## src/rtl/hazard_pkg.sv

```systemverilog
// ============================================================================
// hazard_pkg : shared types for the RV32I hazard controller
// Rev 1.0
// ============================================================================
`default_nettype none

package hazard_pkg;

    typedef enum logic [1:0] {
        FWD_RF = 2'b00,
        FWD_W  = 2'b01,
        FWD_M  = 2'b10
    } fwd_sel_t;

    typedef enum logic [1:0] {
        ST_IDLE,
        ST_MD_BUSY,
        ST_MEM_WAIT
    } hz_state_t;

endpackage

`default_nettype wire

```

## src/rtl/fwd_sel.sv

```systemverilog
// ============================================================================
// fwd_sel : forwarding-mux select for one E-stage source operand
// Rev 1.0
// ============================================================================
`default_nettype none

module fwd_sel
    import hazard_pkg::*;
#(
    parameter int REG_AW = 5
) (
    input  logic [REG_AW-1:0] rs,
    input  logic [REG_AW-1:0] rd_m,
    input  logic [REG_AW-1:0] rd_w,
    input  logic              reg_write_m,
    input  logic              reg_write_w,
    output fwd_sel_t          sel
);

    // x0 is hard-wired zero, so it is never forwarded; M is younger than W.
    always_comb begin
        sel = FWD_RF;
        if (rs != '0) begin
            if (reg_write_m && (rs == rd_m)) begin
                sel = FWD_M;
            end else if (reg_write_w && (rs == rd_w)) begin
                sel = FWD_W;
            end
        end
    end

endmodule

`default_nettype wire

```

## src/rtl/hazard_ctrl_mc.sv

```systemverilog
// ============================================================================
// hazard_ctrl_mc : forwarding, load-use, branch flush and multi-cycle stall FSM
// Rev 1.0
// ============================================================================
`default_nettype none

module hazard_ctrl_mc
    import hazard_pkg::*;
#(
    parameter int REG_AW = 5,
    parameter int MD_LAT = 4,
    parameter int CNT_W  = $clog2(MD_LAT)
) (
    input  logic              clk,
    input  logic              rst,
    input  logic [REG_AW-1:0] Rs1D,
    input  logic [REG_AW-1:0] Rs2D,
    input  logic [REG_AW-1:0] Rs1E,
    input  logic [REG_AW-1:0] Rs2E,
    input  logic [REG_AW-1:0] RdE,
    input  logic [REG_AW-1:0] RdM,
    input  logic [REG_AW-1:0] RdW,
    input  logic              RegWriteM,
    input  logic              RegWriteW,
    input  logic              ResultSrcE,
    input  logic              MulDivE,
    input  logic              PCSrcE,
    input  logic              DMemStallM,
    output logic [1:0]        ForwardAE,
    output logic [1:0]        ForwardBE,
    output logic              StallF,
    output logic              StallD,
    output logic              StallE,
    output logic              StallM,
    output logic              FlushD,
    output logic              FlushE,
    output logic              FlushM,
    output logic              FlushW,
    output logic              MdBusy
);

    localparam logic [CNT_W-1:0] C_CNT_LOAD = CNT_W'(MD_LAT - 2);

    hz_state_t        state;
    logic [CNT_W-1:0] cnt;

    fwd_sel_t fwd_a;
    fwd_sel_t fwd_b;

    logic md_start;
    logic md_stall;
    logic lw_hazard;
    logic lw_stall;
    logic branch_flush;
    logic stall_e_int;

    fwd_sel #(.REG_AW(REG_AW)) u_fwd_a (
        .rs          (Rs1E),
        .rd_m        (RdM),
        .rd_w        (RdW),
        .reg_write_m (RegWriteM),
        .reg_write_w (RegWriteW),
        .sel         (fwd_a)
    );

    fwd_sel #(.REG_AW(REG_AW)) u_fwd_b (
        .rs          (Rs2E),
        .rd_m        (RdM),
        .rd_w        (RdW),
        .reg_write_m (RegWriteM),
        .reg_write_w (RegWriteW),
        .sel         (fwd_b)
    );

    // A MUL/DIV may also start on the cycle a memory wait clears, since E
    // was held behind the memory stall and has not yet been counted.
    assign md_start  = (state != ST_MD_BUSY) && MulDivE && !PCSrcE && !DMemStallM;
    assign md_stall  = !DMemStallM &&
                       (md_start || ((state == ST_MD_BUSY) && (cnt != '0)));
    assign lw_hazard = ResultSrcE && (RdE != '0) && ((Rs1D == RdE) || (Rs2D == RdE));
    assign lw_stall  = lw_hazard && !DMemStallM && !md_stall && !PCSrcE;

    assign stall_e_int  = DMemStallM || md_stall;
    assign branch_flush = PCSrcE && !stall_e_int;

    always_ff @(posedge clk or posedge rst) begin
        if (rst) begin
            state <= ST_IDLE;
            cnt   <= '0;
        end else begin
            case (state)
                ST_IDLE, ST_MEM_WAIT: begin
                    if (DMemStallM) begin
                        state <= ST_MEM_WAIT;
                    end else if (md_start) begin
                        state <= ST_MD_BUSY;
                        cnt   <= C_CNT_LOAD;
                    end else begin
                        state <= ST_IDLE;
                    end
                end
                ST_MD_BUSY: begin
                    // Counter saturates at zero while memory holds M.
                    if (cnt != '0) begin
                        cnt <= cnt - CNT_W'(1);
                    end else if (!DMemStallM) begin
                        state <= ST_IDLE;
                    end
                end
                default: begin
                    state <= ST_IDLE;
                    cnt   <= '0;
                end
            endcase
        end
    end

    // Reset forces every stage to a bubble with no holds.
    always_comb begin
        ForwardAE = rst ? FWD_RF : fwd_a;
        ForwardBE = rst ? FWD_RF : fwd_b;
        StallF    = !rst && (stall_e_int || lw_stall);
        StallD    = !rst && (stall_e_int || lw_stall);
        StallE    = !rst && stall_e_int;
        StallM    = !rst && DMemStallM;
        FlushD    = rst || branch_flush;
        FlushE    = rst || branch_flush || lw_stall;
        FlushM    = rst || md_stall;
        FlushW    = rst || DMemStallM;
        MdBusy    = !rst && (state == ST_MD_BUSY);
    end

endmodule

`default_nettype wire

```

## config.mk

```make
export PLATFORM = ihp-sg13g2
export DESIGN_NAME = hazard_ctrl_mc
export DESIGN_NICKNAME = d
export VERILOG_FILES = /design/src/rtl/hazard_pkg.sv /design/src/rtl/fwd_sel.sv /design/src/rtl/hazard_ctrl_mc.sv
export SDC_FILE = /design/constraint.sdc
export NUM_CORES = 1
export LEC_CHECK = 0
export ABC_AREA = 1
export BUFFER_PORTS_ARGS = -buffer_cell sg13g2_buf_2
export CAP_MARGIN = 20
export CORE_AREA = 20 20 83 86
export DETAILED_ROUTE_END_ITERATION = 10
export DIE_AREA = 0 0 103 106
export HOLD_SLACK_MARGIN = 0.15
export PLACE_DENSITY = 0.64
export SYNTH_ARGS = -nofsm -noshare
export SYNTH_HDL_FRONTEND = slang
export SYNTH_SLANG_ARGS = --single-unit
export TNS_END_PERCENT = 100
```

## constraint.sdc

```tcl
create_clock -name clk -period 1.29 [get_ports clk]
set_clock_uncertainty 0.15 [all_clocks]
set_input_delay 0.129 -clock clk [delete_from_list [all_inputs] [get_ports clk]]
set_output_delay 0.129 -clock clk [all_outputs]
set_load 0.01 [all_outputs]
```

==> run metrics, run 1 <==
R2R cell count 7; Metal3 routed WL 1820 um; wire per inst 22.7 um; XOR/XNOR Fraction of Synth Area 25.2%; Least-Margin Pin Slew 0.159 ns; largest net degree at the start of global routing 9; area of the multi-input gates 994 um^2; final hold vios 0; synth top area cells xnor2_1 19%, dfrbpq_1 15%, nand2_1 11%, nor2_1 8.2%, inv_1 7.0%; Finished Cell Area 1920 um^2; Seq/Total Area, Yosys 14.8%; post-synthesis simple-gate area fraction 39.6%; Reg-to-Reg Start state[1]; DRT Pass-1 Iters 4; commonest non-fill, non-tap cells in the layout 58 x buf_2, 20 x nand2_1, 17 x inv_1, 17 x xnor2_1, 15 x nor2_1; worst slack, placed 0.191 ns; fin. max-slew vios 0; final total power 0.000579 W; Die Y 106 um; stages on the worst setup path 8; # rows 16; Well Taps 0; DR iter-0 viols 46; Layout area overhead 45.0%; max-fanout violation count 0; run status complete, no violations; Placed Area 1820 um^2; CP top delay family simple AND/OR/NAND/NOR gates; YS warnings 1; Worst Slack Setup Final 0.0455 ns; RePlAce Congestion 0.599; gr usage total 5.50%; Vias 971; register area 201 um^2; Setup crit end kind output port; fin util 50.8%; critical path startpoint state[1]; Max Root-Sink Buffers 2; Core Footprint 3770 um^2; ANT nets after route 0; Yosys top cell area share 18.7%; Bufs and invs on worst path 2; Clock Latency Late Sink 0.14 ns; Hold Startpoint cnt[1]; die width 103 um; first-pass GRT wire length 6470 um; Leakage 123 nW; initial antenna violation count 0; headroom to the max-slew limit 93.7%; routed wl Metal4 132 um; routed vias/inst 5.16; GRT Residual Overflow 0; Yosys reg bits 4; vias in the first global route 991; Synth area leader xnor2_1; Clock Sinks 4; routed wire length 4260 um; Fmax 804 MHz; Post-Syn Area per Cell 10.6 um^2; number of remaining DRC errors 0; Reg2Reg Capture Point cnt[0]; worst path required time 1.01 ns; CP endpoint StallD; CTS tree done; register-to-register setup slack 0.30 ns; Starting Density 35.0%; Worst-path clk slew 0.03 ns; die footprint 10,900 um^2; CTS Buf Count 3; Top cell by count, worst path nand3_1; clock root buffer master buf_2; commonest non-fill, non-tap cell in the layout buf_2; DRT Metal2 WL 2310 um; # diodes 0; Peak VDD IR 2.41 mV; IO Pins 56; # setup viols final 0; Final min period 1.24 ns; Worst path slowest cell dfrbpq_2; Tcrit/Tclk final 96.5%; IO Port Bufs 55; Worst Path Class, Setup reg2out; NumNets Final 233; Max Cap Viol 0; # fillers 251; CP cell instances inv_4 > nand2_2 > nand3_1 > nand3_1 > nor2_2 > nand3_1 > nand2_1 > buf_2; largest family of logic cells by synthesized area simple AND/OR/NAND/NOR gates; Worst EP arrival 0.97 ns; Mapped Area 1320 um^2; fin cells 188; Placed Cells 180; post-synthesis mux area share 0%; Mapped Nets 168; # H-tree levels 1; Compound-Gate Fraction of Synth Area 10.3%; delay of the slowest critical-path stage 0.19 ns; PD cells 302 nW/um^2; DP HPWL 3700 um; share of cells above drive strength 1 37.2%; worst-path fanout max 4; Hold Crit Class reg2reg; Worst setup SP type flip-flop; Syn Inst Count 125; Yosys cell types 21
[tightest hold or removal path: stages (launching register included)]
cell and delay, ns:
dfrbpq_1 0.19, inv_1 0.04, a22oi_1 0.05
[Yosys cell counts]
cell type  instances
inv_1             17
a21oi_2            1
a21oi_1            7
inv_2              3
xor2_1             6
a22oi_1            3
nor2_1            15
nor3_1             5
nand4_1            3
or3_1              1
nand2b_1           5
nand3_1            9
a21o_1             2
xnor2_1           17
nor2_2             3
nor2b_1            1
buf_1              1
dfrbpq_1           4
nand2_2            1
inv_4              1
nand2_1           20
[report_power, final]
group / internal [W] / switching [W]
sequential: 0.000227 / 0.0000204
combinational: 0.000128 / 0.000128
clock: 0.0000453 / 0.0000305
total: 0.000400 / 0.000179
[layer usage]
metal	share of wire [%]	GRT usage, %
Metal2	54	15.0
Metal3	43	8.03
Metal4	3.1	0.0460
Metal5	0	0
[sequential cells by signal, summed over array words and instances, names as in the netlist]
register	flops
state	2
cnt	2
[stage by stage]
stage | hold slack [ns] | TNS [ns]
2_1_floorplan | 0.109 | 0
3_3_place_gp | 0.118 | 0
3_5_place_dp | 0.121 | 0
4_1_cts | 0.162 | 0
5_1_grt | 0.187 | -0.0167
6_report | 0.169 | 0
[final cells by class]
cell class / instances / area share [%]
Inverter: 21 / 6.53
Sequential cell: 4 / 10.5
Timing Repair Buffer: 61 / 29.7
Multi-Input combinational cell: 99 / 51.8
Clock buffer: 3 / 1.42
[what timing repair did]
item / CTS / global route
gates resized for setup: 0 / 3
hold buffers: 3 / 0
hold endpoints to repair: 2 / 0
endpoints found under the setup margin: 0 / 2
setup buffers: 0 / 2
[how the worst min path moves through the flow]
stage | depth (start not counted) | slack [ns] | to
final | 2 | 0.17 | cnt[1]
after global routing | 4 | 0.19 | state[0]
after CTS | 4 | 0.16 | state[0]
after detailed placement | 1 | 0.12 | state[1]
after global placement | 1 | 0.12 | state[1]
after floorplan | 1 | 0.11 | state[1]
[cell families after synthesis]
logic type / count (synthesis)
AOI/OAI and AO/OA: 13
xor gates and xnor gates: 23
buffers and inverters: 22
DFF: 4
and+or+nand+nor: 63
Power figures use the tool's default switching activity.
==> inputs of run 2 (changes only) <==
ABC_AREA = default   (was 1)
PLACE_DENSITY = 0.6   (was 0.64)
TNS_END_PERCENT = 10   (was 100)
==> run metrics, run 2 <==
Worst setup SP type flip-flop; GRT Residual Overflow 0; synth top area cells xor2_1 24%, dfrbpq_1 16%, xnor2_1 12%, nor2_1 5.5%, nor4_1 4.6%; IO Pins 56; DP HPWL 3320 um; initial antenna violation count 0; Max Root-Sink Buffers 2; cell with the most instances after synthesis xor2_1; Reg2Reg Capture Point cnt[1]; Core Footprint 3770 um^2; RePlAce Congestion 0.535; Leakage 132 nW; commonest non-fill, non-tap cells in the layout 58 x buf_2, 20 x xor2_1, 10 x xnor2_1; CTS tree done; Die Y 106 um; post-synthesis mux area share 1.52%; Yosys top cell area share 24.4%; Layout area overhead 46.0%; NumNets Final 196; Yosys reg bits 4; Vias 760; die footprint 10,900 um^2; RSZ-0062 raised after global routing no; # H-tree levels 1; Worst Path Class, Setup reg2out; ANT nets after route 0; Least-Margin Pin Slew 0.145 ns; Starting Density 31.5%; Hold Startpoint state[0]; Top FF cell, synth dfrbpq_1; Bufs and invs on worst path 2; worst-path fanout max 4; leading cell types by count after synthesis 20 x xor2_1, 10 x xnor2_1, 9 x nor2_1, 6 x nor2b_1; Metal3 routed WL 1280 um; internal power 0.000382 W; first-pass GRT wire length 5260 um; Yosys cell types 25; Gate power share 40.4%; Compound-Gate Fraction of Synth Area 9.91%; largest net degree at the start of global routing 8; wire per inst 24.3 um; gr usage total 4.56%; Hold Crit Class reg2reg; stages on the worst setup path 7; max-fanout violation count 0; Syn Inst Count 92; CP cell instances nand2b_1 > nand3_1 > nand2_2 > nor2_2 > buf_1 > nor2_1 > buf_2; hold depth 1; Mapped Nets 135; XOR/XNOR Fraction of Synth Area 36.6%; run status complete, no violations; headroom to the max-slew limit 94.2%; Synth area leader xor2_1; Post-Syn Area per Cell 12.9 um^2; final hold vios 0; fin util 46.1%; routed vias/inst 5.03; # diodes 0; Clock Latency Late Sink 0.14 ns; switching portion of total power 28.8%; Setup crit end kind output port; Worst EP arrival 0.92 ns; YS warnings 1; Worst-path clk slew 0.03 ns; Top Registers cnt (2), state (2); Min-Delay Endpoint state[1]; commonest non-fill, non-tap cell in the layout buf_2; clock root buffer master buf_2; setup TNS 0 ns; critical path startpoint state[1]; Peak VDD IR 0.849 mV; Final min period 1.20 ns; fin. max-slew vios 0; DRT Metal2 WL 2390 um; Mapped Area 1190 um^2; die width 103 um; Tcrit/Tclk final 92.9%; R2R cell count 5; share of cells above drive strength 1 42.4%; CTS Buf Count 3; delay of the slowest critical-path stage 0.21 ns; DR iter-0 viols 11; routed wl Metal4 4 um; CP top delay family simple AND/OR/NAND/NOR gates; routed wire length 3670 um; # setup viols final 0; number of remaining DRC errors 0; DRT Pass-1 Iters 3; worst path required time 1.01 ns; Max Cap Viol 0; Reg-to-Reg Start state[1]; register-to-register setup slack 0.27 ns; IO Port Bufs 55; Fmax 835 MHz; post-synthesis simple-gate area fraction 32.9%; Well Taps 0; largest family of logic cells by synthesized area XOR/XNOR gates; Seq/Total Area, Yosys 16.5%; # rows 16; Sw Pwr 0.000154 W; PD cells 308 nW/um^2; Seq pwr share 45.5%; clock power share 14.0%; Clock Sinks 4; Worst path slowest cell dfrbpq_1; vias in the first global route 829
[run 2: cell types whose count changed after synthesis, sizes merged, moves of 6 or more]
cell,delta
a21oi,-6
inv,-18
nand2,-17
nand3,-6
nor2,-8
xnor2,-7
xor2,+14
[run 2: how the worst max path moves through the flow]
| stage | slack [ns] | endpoint |
|---|---|---|
| floorplan | 0.25 | StallF |
| global placement | 0.14 | StallF |
| detailed placement | 0.15 | StallF |
| CTS | 0.04 | FlushD |
| global route | 0.002 | StallE |
| finish | 0.09 | StallE |
[run 2: cell type report]
class / instances / area, um^2
clock buffer: 3 / 27.2
fill: 262 / 2040
inverter: 3 / 16.3
multi-input combinational: 83 / 967
sequential: 4 / 198
timing repair buffer: 58 / 530
[run 2: worst register-to-register path, stage delays in order (launching register included)]
cell and delay (ns):
dfrbpq_1 0.21, nand2b_1 0.10, nand3_1 0.14, nor2_1 0.15, a21oi_1 0.09, nor2b_1 0.06
[run 2: through the flow]
stage	area, um^2	instances	worst slack, ns	total power, W	hold WS (ns)
finish	1740	151	0.0920	0.000536	0.154
CTS	1730	150	0.0356	0.000535	0.150
global route	1740	151	0.00164	0.000571	0.172
global placement	1680	146	0.139	0.000455	0.158
detailed placement	1680	146	0.145	0.000457	0.158
floorplan	1190	92	0.254	0.000358	0.0932
[run 2: timing repair]
action | in CTS | in global routing
setup buffers | 0 | 1
resized for setup | 0 | 2
hold endpoints to repair | 4 | 0
endpoints found under the setup margin | 0 | 4
hold buffers | 1 | 0
[run 2: cell families after synthesis]
logic type | Yosys count
AOI/OAI and AO/OA | 11
DFF | 4
muxes | 1
and+or+nand+nor | 41
buffers and inverters | 5
xor gates and xnor gates | 30
[run 2: power by group through the flow]
stage | clock network [W] | logic (W) | registers [W]
2_1_floorplan | 0 | 0.000121 | 0.000237
6_report | 0.0000752 | 0.000217 | 0.000244
3_3_place_gp | 0 | 0.000210 | 0.000246
4_1_cts | 0.0000766 | 0.000215 | 0.000244
5_1_grt | 0.0000828 | 0.000238 | 0.000250
3_5_place_dp | 0 | 0.000212 | 0.000245
[run 2: routing by layer]
| layer | share of wire [%] | vias to the layer above | track usage, % |
|---|---|---|---|
| Metal1 | - | 433 | - |
| Metal5 | 0 | - | 0 |
| Metal3 | 35 | 2 | 5.79 |
| Metal2 | 65 | 325 | 13.7 |
| Metal4 | 0.11 | 0 | 0 |
==> inputs of run 3 (changes only) <==
MAX_ROUTING_LAYER = Metal4   (was default)
==> run metrics, run 3 (synthesis results as in run 2) <==
Peak VDD IR 0.852 mV; Tcrit/Tclk final 93.0%; GR Layer Usage Metal2 13.6%; number of remaining DRC errors 0; Hold Worst Slack 0.155 ns; Fmax 834 MHz; DRT Pass-1 Iters 4; # H-tree levels 1; initial antenna violation count 0; commonest non-fill, non-tap cells in the layout 58 x buf_2, 20 x xor2_1, 10 x xnor2_1; Max Root-Sink Buffers 2; CP cell instances nand2b_1 > nand3_1 > nand2_2 > nor2_2 > buf_1 > nor2_1 > buf_2; Hold Startpoint state[0]; Worst EP arrival 0.92 ns; clock root buffer master buf_2; Worst path slowest cell dfrbpq_1; RePlAce Congestion 0.664; first-pass GRT wire length 5260 um; Clock Sinks 4; Worst setup SP type flip-flop; headroom to the max-slew limit 93.8%; routed vias/inst 5.05; GRT Residual Overflow 0; Gate power share 40.4%; Hold Crit Class reg2reg; busiest grt layer Metal2; DR iter-0 viols 18; Die Y 106 um; fin. max-slew vios 0; routed wire length 3670 um; max-fanout violation count 0; Setup crit end kind output port; Reg2Reg Capture Point cnt[1]; die width 103 um; delay of the slowest critical-path stage 0.21 ns; commonest non-fill, non-tap cell in the layout buf_2; Worst-path clk slew 0.03 ns; Core Footprint 3770 um^2; final hold vios 0; Final min period 1.20 ns; clock power share 14.0%; Least-Margin Pin Slew 0.157 ns; Sw Pwr 0.000155 W; largest net degree at the start of global routing 8; Starting Density 31.5%; share of cells above drive strength 1 42.4%; CP top delay family simple AND/OR/NAND/NOR gates; setup TNS 0 ns; Min-Delay Endpoint state[1]; CTS Buf Count 3; NumNets Final 196; worst path required time 1.01 ns; ANT nets after route 0; switching portion of total power 28.9%; vias in the first global route 839; gr usage total 6.39%; routing usage on Metal3 5.79%; Reg-to-Reg Start state[1]; RSZ-0062 raised after global routing no; run status complete, no violations; # setup viols final 0; worst-path fanout max 4; Top Registers cnt (2), state (2); IO Port Bufs 55; Leakage 132 nW; die footprint 10,900 um^2; register-to-register setup slack 0.27 ns; Seq pwr share 45.6%; hold depth 1; grt Metal4 use 0%; Clock Latency Late Sink 0.14 ns; # rows 16; R2R cell count 5; PD cells 309 nW/um^2; Layout area overhead 46.0%; Well Taps 0; Max Cap Viol 0; Worst Path Class, Setup reg2out; IO Pins 56; internal power 0.000382 W; CTS tree done; wire per inst 24.3 um; DP HPWL 3320 um; # diodes 0; Bufs and invs on worst path 2; Vias 763
-- run 3: area by class of cell --
type                       count  area, um^2
sequential                     4         198
fill                         262        2040
timing repair buffer          58         530
multi-input combinational     83         967
inverter                       3        16.3
clock buffer                   3        27.2
-- run 3: routing by layer --
layer / vias up / routed length (um)
Metal5: - / 0
Metal1: 433 / -
Metal2: 328 / 2390
Metal4: 0 / 4
Metal3: 2 / 1280
-- run 3: worst register-to-register path: cells and delay by family, from the launching register on --
| family | cells | stage delay (ns) |
|---|---|---|
| and+or+nand+nor | 4 | 0.45 |
| DFF | 1 | 0.21 |
| AOI/OAI and AO/OA | 1 | 0.09 |
-- run 3: per-stage QoR --
stage / instances / instance area [um^2] / power (W) / setup slack, ns / utilization [%]
after detailed placement: 146 / 1680 / 0.000457 / 0.145 / 44.6
after global placement: 146 / 1680 / 0.000455 / 0.139 / 44.6
after CTS: 150 / 1730 / 0.000535 / 0.0356 / 45.7
after global routing: 151 / 1740 / 0.000571 / 0.00177 / 46.1
final: 151 / 1740 / 0.000537 / 0.0903 / 46.1
after floorplan: 92 / 1190 / 0.000358 / 0.254 / -
-- run 3: power groups by stage --
stage / sequential [W] / clock, W / combinational, W
floorplan: 0.000237 / 0 / 0.000121
finish: 0.000245 / 0.0000751 / 0.000217
detailed placement: 0.000245 / 0 / 0.000212
global route: 0.000250 / 0.0000828 / 0.000238
global placement: 0.000246 / 0 / 0.000210
CTS: 0.000244 / 0.0000766 / 0.000215
-- run 3: worst max-delay path by stage --
stage / to / slack, ns / startpoint / depth (start not counted)
floorplan: StallF / 0.25 / RdE[1] / 6
global placement: StallF / 0.14 / RdE[1] / 7
detailed placement: StallF / 0.15 / RdE[0] / 7
CTS: FlushD / 0.04 / state[0] / 6
global route: StallE / 0.002 / state[1] / 7
finish: StallE / 0.09 / state[1] / 7
-- run 3: repair_timing --
action                     4_1_cts  5_1_grt
gates resized for setup          0        2
hold endpoints to repair         4        0
hold buffers                     1        0
setup buffers                    0        1
setup endpoints to repair        0        4
